$ cat config.mk
export PLATFORM = asap7
export DESIGN_NAME = multicycle_ctrl
export DESIGN_NICKNAME = d
export VERILOG_FILES = /design/src/rtl/mc_pkg.sv /design/src/rtl/mc_alu_dec.sv /design/src/rtl/multicycle_ctrl.sv
export SDC_FILE = /design/constraint.sdc
export NUM_CORES = 1
export LEC_CHECK = 0
export BUFFER_PORTS_ARGS = -buffer_cell BUFx2_ASAP7_75t_R
export CORE_UTILIZATION = 52
export CORNER = TC
export CTS_BUF_LIST = BUFx4_ASAP7_75t_R BUFx8_ASAP7_75t_R BUFx16f_ASAP7_75t_R
export CTS_CLUSTER_SIZE = 20
export DETAILED_ROUTE_END_ITERATION = 7
export HOLD_SLACK_MARGIN = 15.0
export PLACE_DENSITY_LB_ADDON = 0.08
export SKIP_CTS_REPAIR_TIMING = 1
export SYNTH_ARGS = -nofsm -noshare
export SYNTH_HDL_FRONTEND = slang
export SYNTH_SLANG_ARGS = --single-unit
$ cat constraint.sdc
# times in ps, capacitances in fF
create_clock -name clk -period 500 [get_ports clk]
set_input_delay 0 -clock clk [delete_from_list [all_inputs] [get_ports clk]]
set_output_delay 0 -clock clk [all_outputs]
set_load 1 [all_outputs]
$ cat src/rtl/mc_pkg.sv
// mc_pkg - shared definitions for the multicycle_ctrl block.
//   state_t      : controller FSM states
//   alu_op_t     : ALU operation class handed to mc_alu_dec
//   OP_*         : opcode values (zero-extended to the opcode width)
//   ALU_*        : alucontrol encodings
//   SRCB_* / PC_*: alusrcb and pcsrc mux encodings
package mc_pkg;

  typedef enum logic [3:0] {
    S_FETCH,
    S_DECODE,
    S_EXEC_R,
    S_EXEC_I,
    S_MEM_ADDR,
    S_MEM_RD,
    S_MEM_WB,
    S_MEM_WR,
    S_REG_WB,
    S_BRANCH,
    S_JUMP
  } state_t;

  typedef enum logic [1:0] {
    ALU_OP_ADD,
    ALU_OP_SUB,
    ALU_OP_FUNC
  } alu_op_t;

  localparam int OP_RTYPE = 0;
  localparam int OP_ADDI  = 1;
  localparam int OP_LW    = 2;
  localparam int OP_SW    = 3;
  localparam int OP_BEQ   = 4;
  localparam int OP_BNE   = 5;
  localparam int OP_JUMP  = 6;

  localparam logic [2:0] ALU_ADD = 3'b000;
  localparam logic [2:0] ALU_SUB = 3'b001;
  localparam logic [2:0] ALU_AND = 3'b010;
  localparam logic [2:0] ALU_OR  = 3'b011;
  localparam logic [2:0] ALU_SLT = 3'b100;

  localparam logic [1:0] SRCB_REG = 2'b00;
  localparam logic [1:0] SRCB_ONE = 2'b01;
  localparam logic [1:0] SRCB_IMM = 2'b10;

  localparam logic [1:0] PC_ALU    = 2'b00;
  localparam logic [1:0] PC_ALUOUT = 2'b01;
  localparam logic [1:0] PC_JUMP   = 2'b10;

endpackage

$ cat src/rtl/mc_alu_dec.sv
// mc_alu_dec - ALU control decoder for multicycle_ctrl.
//   alu_op     in  : operation class chosen by the controller state
//   func       in  : instruction function field; only func[4:0] matters
//   alucontrol out : ALU operation select (see ALU_* in mc_pkg)
// For register-type operations the lowest set bit of func[4:0] wins;
// with none of those bits set the ALU adds.
module mc_alu_dec
  import mc_pkg::*;
#(
  parameter int FNW = 9
) (
  input  alu_op_t        alu_op,
  input  logic [FNW-1:0] func,
  output logic [2:0]     alucontrol
);

  always_comb begin
    // NOTE: assign a default before the case so every path drives the
    // output and no latch is inferred.
    alucontrol = ALU_ADD;
    case (alu_op)
      ALU_OP_SUB: alucontrol = ALU_SUB;
      ALU_OP_FUNC: begin
        if (func[0])      alucontrol = ALU_ADD;
        else if (func[1]) alucontrol = ALU_SUB;
        else if (func[2]) alucontrol = ALU_AND;
        else if (func[3]) alucontrol = ALU_OR;
        else if (func[4]) alucontrol = ALU_SLT;
      end
      default: alucontrol = ALU_ADD;
    endcase
  end

  // Upper function bits carry no ALU meaning for this controller.
  if (FNW > 5) begin : g_func_hi
    logic unused_func_hi;
    assign unused_func_hi = ^func[FNW-1:5];
  end

endmodule

$ cat src/rtl/multicycle_ctrl.sv
// multicycle_ctrl - multi-cycle instruction controller with memory handshake.
// Sequences FETCH/DECODE/EXECUTE/MEMORY/WRITEBACK, waits on mem_ready with a
// bounded timeout (bus_err), and traps undefined opcodes (illegal).
// Optional build macro: MC_PERF_CNT_EN adds cyc_cnt / ret_cnt counters.
// Ports:
//   clk, rst        : clock, synchronous active-high reset
//   opcode, func    : instruction fields from the IR (held for the instruction)
//   zero            : ALU zero flag
//   mem_ready       : memory finishes the current access this cycle
//   mem_req         : memory access request
//   pwrite, iwrite, regwrite, memwrite : write enables
//   adrsrc, memtoreg, alusrca, regdest : 1-bit mux selects
//   alusrcb, pcsrc, alucontrol          : multi-bit selects
//   illegal, bus_err                    : one-cycle fault pulses
//   cyc_cnt, ret_cnt (MC_PERF_CNT_EN)   : cycle and retired-instruction counts
module multicycle_ctrl
  import mc_pkg::*;
#(
  parameter int OPW      = 4,
  parameter int FNW      = 9,
  parameter int MAX_WAIT = 15
) (
  input  logic           clk,
  input  logic           rst,
  input  logic [OPW-1:0] opcode,
  input  logic [FNW-1:0] func,
  input  logic           zero,
  input  logic           mem_ready,
  output logic           mem_req,
  output logic           pwrite,
  output logic           iwrite,
  output logic           regwrite,
  output logic           memwrite,
  output logic           adrsrc,
  output logic           memtoreg,
  output logic           alusrca,
  output logic           regdest,
  output logic [1:0]     alusrcb,
  output logic [1:0]     pcsrc,
  output logic [2:0]     alucontrol,
  output logic           illegal,
  output logic           bus_err
`ifdef MC_PERF_CNT_EN
  ,
  output logic [31:0]    cyc_cnt,
  output logic [31:0]    ret_cnt
`endif
);

  localparam int CW = $clog2(MAX_WAIT + 1);
  localparam logic [CW-1:0] WAIT_LIMIT = CW'(MAX_WAIT);

  state_t        state, next_state;
  logic [CW-1:0] wait_cnt;
  alu_op_t       alu_op;
  logic          in_mem_state, timeout;
  logic          op_rtype, op_addi, op_lw, op_sw, op_beq, op_bne, op_jump;

  assign op_rtype = (opcode == OPW'(OP_RTYPE));
  assign op_addi  = (opcode == OPW'(OP_ADDI));
  assign op_lw    = (opcode == OPW'(OP_LW));
  assign op_sw    = (opcode == OPW'(OP_SW));
  assign op_beq   = (opcode == OPW'(OP_BEQ));
  assign op_bne   = (opcode == OPW'(OP_BNE));
  assign op_jump  = (opcode == OPW'(OP_JUMP));

  assign in_mem_state = (state == S_FETCH) || (state == S_MEM_RD) || (state == S_MEM_WR);
  // A ready in the last allowed cycle still completes the access.
  assign timeout = in_mem_state && !mem_ready && (wait_cnt == WAIT_LIMIT);

  mc_alu_dec #(.FNW(FNW)) u_alu_dec (
    .alu_op     (alu_op),
    .func       (func),
    .alucontrol (alucontrol)
  );

  always_comb begin
    next_state = state;
    alu_op     = ALU_OP_ADD;
    mem_req    = 1'b0;
    pwrite     = 1'b0;
    iwrite     = 1'b0;
    regwrite   = 1'b0;
    memwrite   = 1'b0;
    adrsrc     = 1'b0;
    memtoreg   = 1'b0;
    alusrca    = 1'b0;
    regdest    = 1'b0;
    alusrcb    = SRCB_REG;
    pcsrc      = PC_ALU;
    illegal    = 1'b0;
    bus_err    = 1'b0;
    // Every output stays at 0 while reset is held.
    if (!rst) begin
      case (state)
        S_FETCH: begin
          mem_req = 1'b1;
          alusrcb = SRCB_ONE;
          if (timeout) begin
            bus_err = 1'b1;
          end else if (mem_ready) begin
            iwrite     = 1'b1;
            pwrite     = 1'b1;
            next_state = S_DECODE;
          end
        end
        S_DECODE: begin
          // Branch target is computed here and parked in ALUOut.
          alusrcb = SRCB_IMM;
          if (op_rtype)             next_state = S_EXEC_R;
          else if (op_addi)         next_state = S_EXEC_I;
          else if (op_lw || op_sw)  next_state = S_MEM_ADDR;
          else if (op_beq || op_bne) next_state = S_BRANCH;
          else if (op_jump)         next_state = S_JUMP;
          else begin
            illegal    = 1'b1;
            next_state = S_FETCH;
          end
        end
        S_EXEC_R: begin
          alusrca    = 1'b1;
          alu_op     = ALU_OP_FUNC;
          next_state = S_REG_WB;
        end
        S_EXEC_I: begin
          alusrcb    = SRCB_IMM;
          next_state = S_REG_WB;
        end
        S_REG_WB: begin
          // Shared by RTYPE and ADDI; the held opcode picks the destination.
          regwrite   = 1'b1;
          regdest    = op_rtype;
          next_state = S_FETCH;
        end
        S_MEM_ADDR: begin
          alusrca    = 1'b1;
          alusrcb    = SRCB_IMM;
          next_state = op_lw ? S_MEM_RD : S_MEM_WR;
        end
        S_MEM_RD: begin
          mem_req = 1'b1;
          adrsrc  = 1'b1;
          if (timeout) begin
            bus_err    = 1'b1;
            next_state = S_FETCH;
          end else if (mem_ready) begin
            next_state = S_MEM_WB;
          end
        end
        S_MEM_WB: begin
          regwrite   = 1'b1;
          memtoreg   = 1'b1;
          next_state = S_FETCH;
        end
        S_MEM_WR: begin
          mem_req = 1'b1;
          adrsrc  = 1'b1;
          if (timeout) begin
            bus_err    = 1'b1;
            next_state = S_FETCH;
          end else begin
            memwrite = 1'b1;
            if (mem_ready) next_state = S_FETCH;
          end
        end
        S_BRANCH: begin
          alusrca    = 1'b1;
          alu_op     = ALU_OP_SUB;
          pcsrc      = PC_ALUOUT;
          pwrite     = op_bne ? ~zero : zero;
          next_state = S_FETCH;
        end
        S_JUMP: begin
          pcsrc      = PC_JUMP;
          pwrite     = 1'b1;
          next_state = S_FETCH;
        end
        default: next_state = S_FETCH;
      endcase
    end
  end

  always_ff @(posedge clk) begin
    // NOTE: sequential state uses non-blocking assignments so every register
    // samples pre-edge values regardless of block ordering.
    if (rst) begin
      state    <= S_FETCH;
      wait_cnt <= '0;
    end else begin
      state <= next_state;
      // Counts only stalled cycles of a live access; any completion, timeout
      // or non-memory state clears it, so each new access starts at zero.
      if (in_mem_state && !mem_ready && !timeout) wait_cnt <= wait_cnt + CW'(1);
      else                                         wait_cnt <= '0;
    end
  end

`ifdef MC_PERF_CNT_EN
  logic ret_inc;

  // Arrivals in FETCH retire an instruction unless it was trapped or aborted.
  assign ret_inc = (next_state == S_FETCH) && (state != S_FETCH) && !illegal && !bus_err;

  always_ff @(posedge clk) begin
    if (rst) begin
      cyc_cnt <= '0;
      ret_cnt <= '0;
    end else begin
      cyc_cnt <= cyc_cnt + 32'd1;
      if (ret_inc) ret_cnt <= ret_cnt + 32'd1;
    end
  end
`endif

endmodule

Word level (Yosys, flattened, before mapping)
Index checks and enable logic that the tools add are counted.
{"block": "word_totals", "reg_bits": 8, "word_cells": 104, "in_bits": 17, "output_inout_bits": 18}
{"block": "classes", "mux": 57, "n_reduce_logical": 19, "eq_ne": 23, "addsub": 1, "n_bitwise": 2}
{"op": "$mux 4", "count": 11}
{"op": "$mux 1", "count": 31}
{"op": "$eq 4x3->1 const B", "count": 7}
{"op": "$pmux 4 s6", "count": 1}
{"op": "$eq 4x2->1 const B", "count": 4}
{"op": "$eq 4x4->1 const B", "count": 4}
{"op": "$mux 3", "count": 5}
{"op": "$pmux 2 s2", "count": 3}
{"op": "$reduce_or 3->1", "count": 3}
{"op": "$eq 4x1->1 const B", "count": 2}
{"op": "$logic_not 4->1", "count": 2}
{"op": "$mux 2", "count": 4}
{"op": "$reduce_or 2->1", "count": 4}
{"op": "$ne 3x3->1 const B", "count": 2}
{"op": "$pmux 3 s2", "count": 1}
{"op": "$add 4x1->4 const B", "count": 1}
{"op": "$logic_or 1x1->1", "count": 4}
{"op": "$ne 2x2->1 const B", "count": 2}
{"op": "$reduce_and 4->1", "count": 1}
{"op": "$logic_and 1x1->1", "count": 3}
{"op": "$pmux 1 s3", "count": 1}
{"op": "$eq 2x1->1 const B", "count": 1}
{"op": "$eq 2x2->1 const B", "count": 1}
{"op": "$logic_not 1->1", "count": 2}
{"op": "$not 1->1", "count": 2}

Longest topological paths before layout
Gate-level depths: netlist of the first run.
{"block": "logic_depth", "word_depth": 9, "ltp_mapped": 6, "depth_no_buf": 5}

Hierarchy
A second synthesis of the first run with hierarchy kept.
{"block": "hier_totals", "hier_cells": 108, "area_unflattened_um2": 11.620}
{"mod": "multicycle_ctrl", "area_each_um2": 10.731, "cells_each": 98, "n_inst": 1, "seq_area_each_um2": 2.333}
{"mod": "mc_alu_dec", "area_each_um2": 0.889, "cells_each": 10, "n_inst": 1, "seq_area_each_um2": 0.000}

Least setup slack after synthesis of the first run
OpenSTA, ideal clock, no wires.
{"block": "synth_timing", "kind": "register to register", "startpoint": "register wait_cnt[0]", "endpoint": "register state[2]", "setup_time_ps": 5.1, "period_less_slack_ps": 221.7, "arrival_ps": 216.6, "path_buffers": 0, "slack_ps": 278.3, "required_time_ps": 494.9, "stages_incl_launch_ff": 6, "path_cell_list": "DFFHQNx1 OR4x1 AO21x1 AND2x4 OR4x1 AND3x2"}
{"block": "synth_between", "elab_chain_cells": 4, "word_cells_on_any_way": 9, "cone_classes": "4 x eq/ne; 3 x mux; 2 x reduce/logical"}
{"item": "start: declaration", "line_no": "multicycle_ctrl.sv:54", "source": "logic [CW-1:0] wait_cnt;"}
{"item": "start signal: assignment", "line_no": "multicycle_ctrl.sv:193", "source": "if (in_mem_state && !mem_ready && !timeout) wait_cnt <= wait_cnt + CW'(1);"}
{"item": "$eq 4x4->1 *", "line_no": "multicycle_ctrl.sv:69", "source": "assign timeout = in_mem_state && !mem_ready && (wait_cnt == WAIT_LIMIT);"}
{"item": "$logic_and 1x1->1 *", "line_no": "multicycle_ctrl.sv:69"}
{"item": "$mux 4 (tied with other cells)", "line_no": "multicycle_ctrl.sv:143", "source": "if (timeout) begin"}
{"item": "$pmux 4 s6 or $reduce_and 4->1 (tied branches)"}
{"item": "end signal: assignment", "line_no": "multicycle_ctrl.sv:190", "source": "state <= next_state;"}
{"item": "end: declaration", "line_no": "multicycle_ctrl.sv:53", "source": "state_t state, next_state;"}
Every way passes the cells marked *; elsewhere a longest branch is shown, timed or not.
A chain may end at the register's enable or synchronous reset.

Worst setup path after layout of the first run
{"block": "layout_timing", "startpoint": "register state[3]", "endpoint": "output port pwrite"}
{"block": "layout_between", "elab_chain_cells": 8, "word_cells_on_any_way": 12, "cone_classes": "4 x eq/ne; 3 x mux; 5 x reduce/logical"}
{"item": "$eq 4x3->1 or $logic_not 4->1 (tied branches)", "line_no": "multicycle_ctrl.sv:67, multicycle_ctrl.sv:95"}
{"item": "$logic_or 1x1->1 (2 in series)", "line_no": "multicycle_ctrl.sv:67", "source": "assign in_mem_state = (state == S_FETCH) || (state == S_MEM_RD) || (state == S_MEM_WR);"}
{"item": "$logic_and 1x1->1 (2 in series)", "line_no": "multicycle_ctrl.sv:69"}
{"item": "$mux 1", "line_no": "multicycle_ctrl.sv:99", "source": "if (timeout) begin"}
{"item": "$pmux 1 s3 *", "line_no": "multicycle_ctrl.sv:95", "source": "case (state)"}
{"item": "$mux 1 *", "line_no": "multicycle_ctrl.sv:94", "source": "if (!rst) begin"}
{"item": "end: declaration", "line_no": "multicycle_ctrl.sv:30", "source": "output logic pwrite,"}
Marked as above.

==> results of run 1 <==
per-layer routing:
metal | global-route usage | vias to the layer above | share of wire
M1 | - | 423 | -
M2 | 0.1254 | 526 | 0.35
M3 | 0.1433 | 59 | 0.51
M4 | 0.02079 | 17 | 0.084
M5 | 0.02941 | 0 | 0.042
M6 | 0 | 0 | 0
M7 | 0 | - | 0
flip-flops by register name, summed over array words and instances (netlist names):
| name | cells |
|---|---|
| state | 4 |
| wait_cnt | 4 |
final cells by class:
cell class,count,area share
Sequential cell,8,0.1660
Clock buffer,3,0.02178
Inverter,14,0.04461
Timing Repair Buffer,34,0.1763
Multi-Input combinational cell,73,0.5249
Tap cell,32,0.06639
stage by stage:
| step | setup slack [ps] | hold WS (ps) |
|---|---|---|
| final | 217.7 | 15.08 |
| after global routing | 206.5 | 17.10 |
| after CTS | 216.7 | -28.00 |
| after detailed placement | 230.2 | 22.09 |
| after global placement | 231.2 | 21.85 |
| after floorplan | 278.3 | -4.307 |
worst paths after layout:
path | from | end | slack (ps) | cells past startpoint
worst min register to register | wait_cnt[3] | wait_cnt[3] | 66 | 2
worst min-delay path | opcode[0] | state[3] | 15 | 4
worst max-delay path | state[3] | pwrite | 218 | 6
worst max register to register | state[0] | state[1] | 234 | 5
cell families after synthesis:
group | synth area share
flops | 0.2156
buf+inv | 0.1024
compound gates | 0.2049
simple gates | 0.4326
xor+xnor | 0.04447
placed cells by master, fill, tap and decap left out:
cell type / n
AND2x2_ASAP7_75t_R: 6
AND2x4_ASAP7_75t_R: 1
AND3x1_ASAP7_75t_R: 9
AND3x2_ASAP7_75t_R: 1
AND4x1_ASAP7_75t_R: 6
AND5x1_ASAP7_75t_R: 4
AO21x1_ASAP7_75t_R: 8
AO32x1_ASAP7_75t_R: 1
AOI211x1_ASAP7_75t_R: 1
AOI21x1_ASAP7_75t_R: 1
BUFx2_ASAP7_75t_R: 34
BUFx4_ASAP7_75t_R: 3
DFFHQNx1_ASAP7_75t_R: 8
INVx1_ASAP7_75t_R: 13
INVx2_ASAP7_75t_R: 1
NAND2x1_ASAP7_75t_R: 5
NOR2x1_ASAP7_75t_R: 7
OA211x2_ASAP7_75t_R: 4
OA21x2_ASAP7_75t_R: 4
OAI21x1_ASAP7_75t_R: 2
OR2x2_ASAP7_75t_R: 2
OR3x1_ASAP7_75t_R: 2
OR4x1_ASAP7_75t_R: 4
OR5x1_ASAP7_75t_R: 2
XNOR2x2_ASAP7_75t_R: 2
XOR2x2_ASAP7_75t_R: 1
power by group:
part / total [W] / leakage, nW / switching, W / internal [W]
clock network: 0.0000169 / 0.358 / 0.00000618 / 0.0000107
registers: 0.0000423 / 1.78 / 0.0000147 / 0.0000276
logic: 0.0000695 / 10.4 / 0.0000308 / 0.0000387
total: 0.000129 / 12.6 / 0.0000517 / 0.0000770
worst min-delay path, stage by stage:
cell                  delay [ps]
BUFx2_ASAP7_75t_R             21
AO21x1_ASAP7_75t_R            20
AOI211x1_ASAP7_75t_R          15
BUFx2_ASAP7_75t_R             18
==> impl_metrics.yaml, run 1 <==
timing:
  finClkSkew_ps: 1.656
  worst-slew-pin-transition_ps: 118.0
  max-slew-margin-rel: 0.6312
  period_minus_slack_ps: 282.3
  setup-tns-final_ps: 0
  layout_worst_path_cycle_share: 0.5646
  grt_setup_unrepaired: "no"
  clock.fmax_mhz: 3542
  setup_viol: 0
  hold_violations: 0
  slew_violations: 0
clock_network:
  clkSlewWorstSetupHoldPaths_ps: 13
  clock_latency_ps: 46
  root_buffer: "BUFx4_ASAP7_75t_R"
  max-clock-path-buffers: 2
  htree_num_levels: 1
  tritoncts_clock_tree: "done"
  tritoncts.num_buffers: 3
  clock-sinks: 8
synthesis:
  netlist_top_cells_count: "INVx1_ASAP7_75t_R, AND3x1_ASAP7_75t_R, AO21x1_ASAP7_75t_R, DFFHQNx1_ASAP7_75t_R, NOR2x1_ASAP7_75t_R"
  synth.net_count: 118
  synth.cell_area_um2: 10.82
  synth_top_area_frac: 0.2156
  syn-instance-count: 101
  synth_area_leader_cell: "DFFHQNx1_ASAP7_75t_R"
  post_synth_main_area_contributors: "DFFHQNx1_ASAP7_75t_R, AND3x1_ASAP7_75t_R, AO21x1_ASAP7_75t_R"
  synth.yosys.warnings: 1
  postSynth.asyncResetShare: 0
  synth.distinct_cells: 26
  seq_area_frac_synth: 0.2156
  yosys_register_bits: 8
  synth_most_common_cell: "INVx1_ASAP7_75t_R"
  syn-mean-instance-area_um2: 0.1071
  yosys_most_used_dff: "DFFHQNx1_ASAP7_75t_R"
cells_and_area:
  fin_util: 0.7259
  final-instance-count-excl-fill: 164
  synthToLayoutAreaGrowth_pct: 29.92
  antenna_cells_inserted: 0
  multi_input_comb_area_um2: 7.377
  drive_above_1_share: 0.4470
  ff_latch_area_um2: 2.333
  fillers: 126
  final_area_um2: 14.06
  final_net_count: 151
worst_setup_path:
  crit_chain: "INVx1 > AND2x2 > AND3x1 > AO21x1 > OR2x2 > BUFx2"
  worstSetupEndpointType: "output port"
  arrival_time_of_data_at_the_critical_path_endpoint_ps: 282
  crit_buf_inv: 2
  critical_path_class: "register to output port"
  cp_max_fo: 12
  required_ps: 500
  cp_top_family: "flip-flops"
  critical-path-slowest-cell: "DFFHQNx1_ASAP7_75t_R"
  kind_of_launch_point_of_the_worst_setup_path: "register"
  cp_slowest_stage_delay_ps: 86
place:
  placed_cells: 157
  area_after_dpl_um2: 13.46
  place_hpwl_um: 186.1
  place_congestion: 0.5189
  buffer_ports.inserted: 30
global_route:
  final_global_route_overflow_total: 0
  grt_start_max_net_pins: 17
  grt_pass1_wl_um: 369
  first_global_vias: 919
  global_route.usage.total: 0.06579
die:
  total_number_of_placement_rows: 16
  io_pins: 35
  design.die.area_um2: 43.05
  die_x_um: 6.561
  coreArea_um2: 19.36
  fp.dieH_um: 6.561
  floorplan.initialDensity: 0.5587
outcome:
  run_status: "finished clean"
drt:
  first_iter_violations: 16
  routed-wl-m4_um: 20
  avg_vias_per_cell: 6.250
  drtAntennaViolNets: 0
  wirelength_routed_um: 237
  number_of_iterations_in_the_first_detailed_routing_pass: 2
  routedLengthm2_um: 84
  wl_per_cell_um: 1.445
  route.vias.total: 1025
  m3RoutedLength_um: 121
  drcViolationCount: 0
pwr:
  report.power.total_w: 0.0001287
  vdd_drop_max_uv: 3422
  total_power_per_unit_cell_area_mw_per_mm2: 9158
  static-leakage-power_nw: 12.59
flow_run:
  maxCapViolCount: 0
worst_hold_path:
  hold_class: "primary input to register"
Note: power is estimated with default switching activity, not from simulation.
==> inputs of run 2 (changes only) <==
- ABC_AREA: default -> 1
- CORE_UTILIZATION: 52 -> 45
- clock period: 500 -> 255 ps (I/O delays scaled with it)
==> impl_metrics.yaml, run 2 <==
worst_setup_path:
  critical_path_class: "register to output port"
  crit_buf_inv: 2
  critical-path-slowest-cell: "DFFHQNx2_ASAP7_75t_R"
  cp_top_family: "simple AND/OR/NAND/NOR gates"
  crit_chain: "INVx2 > NOR2x2 > AND3x4 > OR4x1 > NOR2x1 > BUFx3"
  arrival_time_of_data_at_the_critical_path_endpoint_ps: 263
  kind_of_launch_point_of_the_worst_setup_path: "register"
  cp_slowest_stage_delay_ps: 76
  worstSetupEndpointType: "output port"
  required_ps: 255
  cp_max_fo: 6
place:
  place_hpwl_um: 202.1
  place_congestion: 0.4817
  buffer_ports.inserted: 30
  post-place-ws_ps: 17.22
global_route:
  final_global_route_overflow_total: 0
  grt_pass1_wl_um: 383
  grt_use_m4: 0.02541
  grt_start_max_net_pins: 11
  global_route.usage.total: 0.05738
  gr-usage-m3: 0.1156
  globalRoute.busiestLayer: "M2"
  use_m2: 0.1182
  first_global_vias: 998
synthesis:
  postSynth.asyncResetShare: 0
  yosys_most_used_dff: "DFFHQNx1_ASAP7_75t_R"
  synth.net_count: 133
  syn-mean-instance-area_um2: 0.1055
  synth.yosys.warnings: 1
  netlist_top_cells_count: "INVx1_ASAP7_75t_R, NOR2x1_ASAP7_75t_R, NAND2x1_ASAP7_75t_R, AO21x1_ASAP7_75t_R, DFFHQNx1_ASAP7_75t_R"
  synth.cell_area_um2: 12.23
  synth_comb_area_leader: "simple AND/OR/NAND/NOR gates"
  seq_area_frac_synth: 0.1907
  synth_top_area_frac: 0.1907
  yosys.area_share.simple: 0.4732
  syn-instance-count: 116
  synth_xor_area_frac: 0.02622
  synth.distinct_cells: 27
  yosys_register_bits: 8
  synth_most_common_cell: "INVx1_ASAP7_75t_R"
  compound_gate_portion_of_the_synthesized_area: 0.1979
  post_synth_main_area_contributors: "DFFHQNx1_ASAP7_75t_R, NOR2x1_ASAP7_75t_R, NAND2x1_ASAP7_75t_R"
  synthAdderAreaFrac: 0
  synth_area_leader_cell: "DFFHQNx1_ASAP7_75t_R"
cells_and_area:
  layout.cells.most_common: "BUFx2_ASAP7_75t_R"
  drive_above_1_share: 0.5503
  final_net_count: 188
  antenna_cells_inserted: 0
  fillers: 145
  mostFrequentLayoutCells: "BUFx2_ASAP7_75t_R, BUFx3_ASAP7_75t_R, NOR2x1_ASAP7_75t_R"
  synthToLayoutAreaGrowth_pct: 46.96
  largestRegisters: "state (4), wait_cnt (4)"
flow_run:
  maxCapViolCount: 0
drt:
  route.vias.total: 1124
  first_iter_violations: 28
  drcViolationCount: 0
  number_of_iterations_in_the_first_detailed_routing_pass: 2
  wirelength_routed_um: 263
  wl_per_cell_um: 1.271
  drtAntennaViolNets: 0
  avg_vias_per_cell: 5.430
clock_network:
  tritoncts_clock_tree: "done"
  root_buffer: "BUFx4_ASAP7_75t_R"
  htree_num_levels: 1
  clkSlewWorstSetupHoldPaths_ps: 12
  tritoncts.num_buffers: 3
  max-clock-path-buffers: 2
  clock_latency_ps: 46
  clock-sinks: 8
die:
  fp.dieH_um: 7.213
  floorplan.initialDensity: 0.4600
  io_pins: 35
  design.die.area_um2: 52.03
  total_number_of_placement_rows: 19
  die_x_um: 7.213
  coreArea_um2: 26.59
timing:
  setup-tns-final_ps: -30.85
  setup_slack_ps: -8.296
  finClkSkew_ps: 1.279
  worst-slew-pin-transition_ps: 56.29
  layout_worst_path_cycle_share: 1.033
  clock.fmax_mhz: 3798
  setup_viol: 5
  grt_setup_unrepaired: "yes"
  slew_violations: 0
  max-slew-margin-rel: 0.8241
  period_minus_slack_ps: 263.3
  whs_ps: 20.10
  hold_violations: 0
outcome:
  violations: "setup timing"
  run_status: "finished, violations left"
worst_hold_path:
  hold_class: "primary input to register"
pwr:
  vdd_drop_max_uv: 9050
  static-leakage-power_nw: 17.40
  report.power.total_w: 0.0003646
  total_power_per_unit_cell_area_mw_per_mm2: 20280
-- run 2: cell types whose count changed after synthesis, moves of 3 or more --
cell | before | now
OR4x1_ASAP7_75t_R | 4 | 1
AND5x1_ASAP7_75t_R | 4 | 1
NOR2x1_ASAP7_75t_R | 7 | 18
NOR3x1_ASAP7_75t_R | 0 | 3
AOI21x1_ASAP7_75t_R | 1 | 5
AND3x1_ASAP7_75t_R | 9 | 5
BUFx3_ASAP7_75t_R | 3 | 0
AND4x1_ASAP7_75t_R | 6 | 2
NAND2x2_ASAP7_75t_R | 0 | 3
NAND2x1_ASAP7_75t_R | 5 | 12
INVx1_ASAP7_75t_R | 13 | 19
-- run 2: through the flow --
stage | utilization | cell area, µm² | std cells
after detailed placement | 0.5735 | 15.25 | 182
after floorplan | - | 12.23 | 116
final | 0.6760 | 17.98 | 207
after global placement | 0.5735 | 15.25 | 182
after CTS | 0.5850 | 15.56 | 185
after global routing | 0.6760 | 17.98 | 207
-- run 2: layout make-up --
cell class              count  area, µm²  share of cell area
clock buffers               3     0.3062             0.01703
multi-input cells          83      8.879              0.4939
repair buffers             53      4.228              0.2352
flip-flops and latches      8      2.377              0.1322
inverters                  22      1.079             0.06002
well taps                  38      1.108             0.06164
-- run 2: power breakdown --
part           switching [W]  internal, W
sequential         0.0000177    0.0000577
combinational       0.000133     0.000123
clock              0.0000118    0.0000210
total               0.000163     0.000202
-- run 2: cells by family (layout without fill, tap and decap cells) --
family / after synthesis / in the layout
xor+xnor: 2 / 2
simple gates: 58 / 58
flops: 8 / 8
compound gates: 23 / 23
buf+inv: 25 / 78
-- run 2: worst reg2reg max path, stage by stage (launching register included) --
cell and delay (ps):
DFFHQNx2_ASAP7_75t_R 76, NAND2x2_ASAP7_75t_R 27, NOR2x2_ASAP7_75t_R 19, OAI21x1_ASAP7_75t_R 25, INVx2_ASAP7_75t_R 16, BUFx3_ASAP7_75t_R 21, NAND2x1_ASAP7_75t_R 18, NAND2x1_ASAP7_75t_R 13
OAI21x1_ASAP7_75t_R 15, INVx2_ASAP7_75t_R 7
-- run 2: worst paths after layout --
path / cells past startpoint / slack [ps] / from / end
worst max register to register: 9 / 15 / state[1] / state[1]
worst min-delay path: 5 / 20 / opcode[1] / state[2]
worst min register to register: 1 / 73 / wait_cnt[0] / wait_cnt[0]
worst max-delay path: 6 / -8 / state[1] / alucontrol[2]
-- run 2: metal layers --
metal,vias up,part of all wire,wire [µm]
M1,474,-,-
M6,0,0,0
M3,51,0.51,134
M7,-,0,0
M4,25,0.076,20
M5,0,0.053,14
M2,574,0.36,94
==> inputs of run 3 (changes only) <==
- SETUP_SLACK_MARGIN: default -> 15.0
==> impl_metrics.yaml, run 3 (same netlist as run 2, synthesis figures left out) <==
outcome:
  run_status: "finished, violations left"
  violations: "setup timing"
worst_setup_path:
  worstSetupEndpointType: "output port"
  timing.rr.end: "wait_cnt[3]"
  rrSetupSlack_ps: 19
  worst_r2r_path_depth: 8
  cp_max_fo: 6
  arrival_time_of_data_at_the_critical_path_endpoint_ps: 264
  r2r-start: "state[1]"
  kind_of_launch_point_of_the_worst_setup_path: "register"
  critical_path_class: "register to output port"
  required_ps: 255
cells_and_area:
  mostFrequentLayoutCells: "BUFx2_ASAP7_75t_R, BUFx3_ASAP7_75t_R, NOR2x1_ASAP7_75t_R"
  final_net_count: 190
  synthToLayoutAreaGrowth_pct: 49.82
  layout.cells.most_common: "BUFx2_ASAP7_75t_R"
  largestRegisters: "state (4), wait_cnt (4)"
  fillers: 155
  ff_latch_area_um2: 2.377
  final-instance-count-excl-fill: 209
  antenna_cells_inserted: 0
  multi_input_comb_area_um2: 9.054
  drive_above_1_share: 0.5731
global_route:
  globalRoute.busiestLayer: "M2"
  grt_use_m4: 0.02541
  use_m2: 0.1182
  final_global_route_overflow_total: 0
  grt_pass1_wl_um: 383
  global_route.usage.total: 0.05738
  gr-usage-m3: 0.1156
  grt_start_max_net_pins: 11
  first_global_vias: 998
die:
  floorplan.initialDensity: 0.4600
  die_x_um: 7.213
  design.die.area_um2: 52.03
  io_pins: 35
  fp.dieH_um: 7.213
  coreArea_um2: 26.59
  total_number_of_placement_rows: 19
worst_hold_path:
  timing.hold.worst_path_depth: 4
  min_from: "opcode[0]"
  hold_class: "primary input to register"
  hold_end: "state[0]"
place:
  post-place-ws_ps: 17.22
  place_congestion: 0.4817
  placed_cells: 182
  place_hpwl_um: 202.1
  buffer_ports.inserted: 30
drt:
  number_of_iterations_in_the_first_detailed_routing_pass: 2
  routedLengthm2_um: 95
  routed-wl-m4_um: 18
  route.vias.total: 1121
  wirelength_routed_um: 265
  avg_vias_per_cell: 5.364
  m3RoutedLength_um: 136
  first_iter_violations: 25
  drtAntennaViolNets: 0
  wl_per_cell_um: 1.268
  drcViolationCount: 0
pwr:
  static-leakage-power_nw: 17.84
  report.power.total_w: 0.0003765
  vdd_drop_max_uv: 8709
  total_power_per_unit_cell_area_mw_per_mm2: 20540
clock_network:
  root_buffer: "BUFx4_ASAP7_75t_R"
  max-clock-path-buffers: 2
  tritoncts_clock_tree: "done"
  clock_latency_ps: 46
  htree_num_levels: 1
  tritoncts.num_buffers: 3
  clock-sinks: 8
  clkSlewWorstSetupHoldPaths_ps: 12
timing:
  worst-slew-pin-transition_ps: 57.48
  setup_slack_ps: -9.143
  period_minus_slack_ps: 264.1
  grt_setup_unrepaired: "yes"
  setup_viol: 5
  finClkSkew_ps: 1.158
  clock.fmax_mhz: 3786
  layout_worst_path_cycle_share: 1.036
  max-slew-margin-rel: 0.8204
  slew_violations: 0
  hold_violations: 0
flow_run:
  maxCapViolCount: 0
run 3: layout make-up:
type                       instances  share of cell area
clock buffer                       3             0.01671
timing repair buffer              55              0.2403
sequential                         8              0.1297
multi-input combinational         83              0.4940
inverter                          22             0.05887
tap                               38             0.06046
run 3: layer usage:
metal | vias to the layer above | part of all wire
M1 | 478 | -
M2 | 566 | 0.36
M3 | 52 | 0.51
M4 | 25 | 0.068
M5 | 0 | 0.057
M6 | 0 | 0
M7 | - | 0
run 3: power breakdown:
group	total [W]	switching (W)	leakage, nW	internal, W
combinational	0.000268	0.000138	15.5	0.000130
clock	0.0000327	0.0000117	0.358	0.0000210
sequential	0.0000756	0.0000179	1.94	0.0000577
total	0.000376	0.000168	17.8	0.000209
run 3: stage by stage:
step                utilization  hold WS (ps)  cell area (µm²)  setup TNS (ps)
detailed placement       0.5735         28.45            15.25               0
global placement         0.5735         28.35            15.25               0
global route             0.6891         14.94            18.33          -68.75
CTS                      0.5850        -20.59            15.56          -158.6
finish                   0.6891         14.51            18.33          -30.58
floorplan                     -         6.423            12.23               0
run 3: worst max path at each step:
stage          startpoint            end  slack [ps]  cells past startpoint
2_1_floorplan    state[2]       state[1]          38                      7
3_3_place_gp     state[1]       state[2]          18                      7
3_5_place_dp     state[1]       state[2]          17                      7
4_1_cts          state[1]  alucontrol[1]         -29                      6
5_1_grt          state[1]  alucontrol[2]         -14                      6
6_report         state[1]  alucontrol[2]          -9                      6
run 3: worst max-delay path, cell delays in order, from the launching register on:
cell and delay (ps):
DFFHQNx2_ASAP7_75t_R 77, INVx2_ASAP7_75t_R 20, NOR2x2_ASAP7_75t_R 18, AND3x4_ASAP7_75t_R 28, OR4x1_ASAP7_75t_R 41, NOR2x1_ASAP7_75t_R 15, BUFx3_ASAP7_75t_R 18
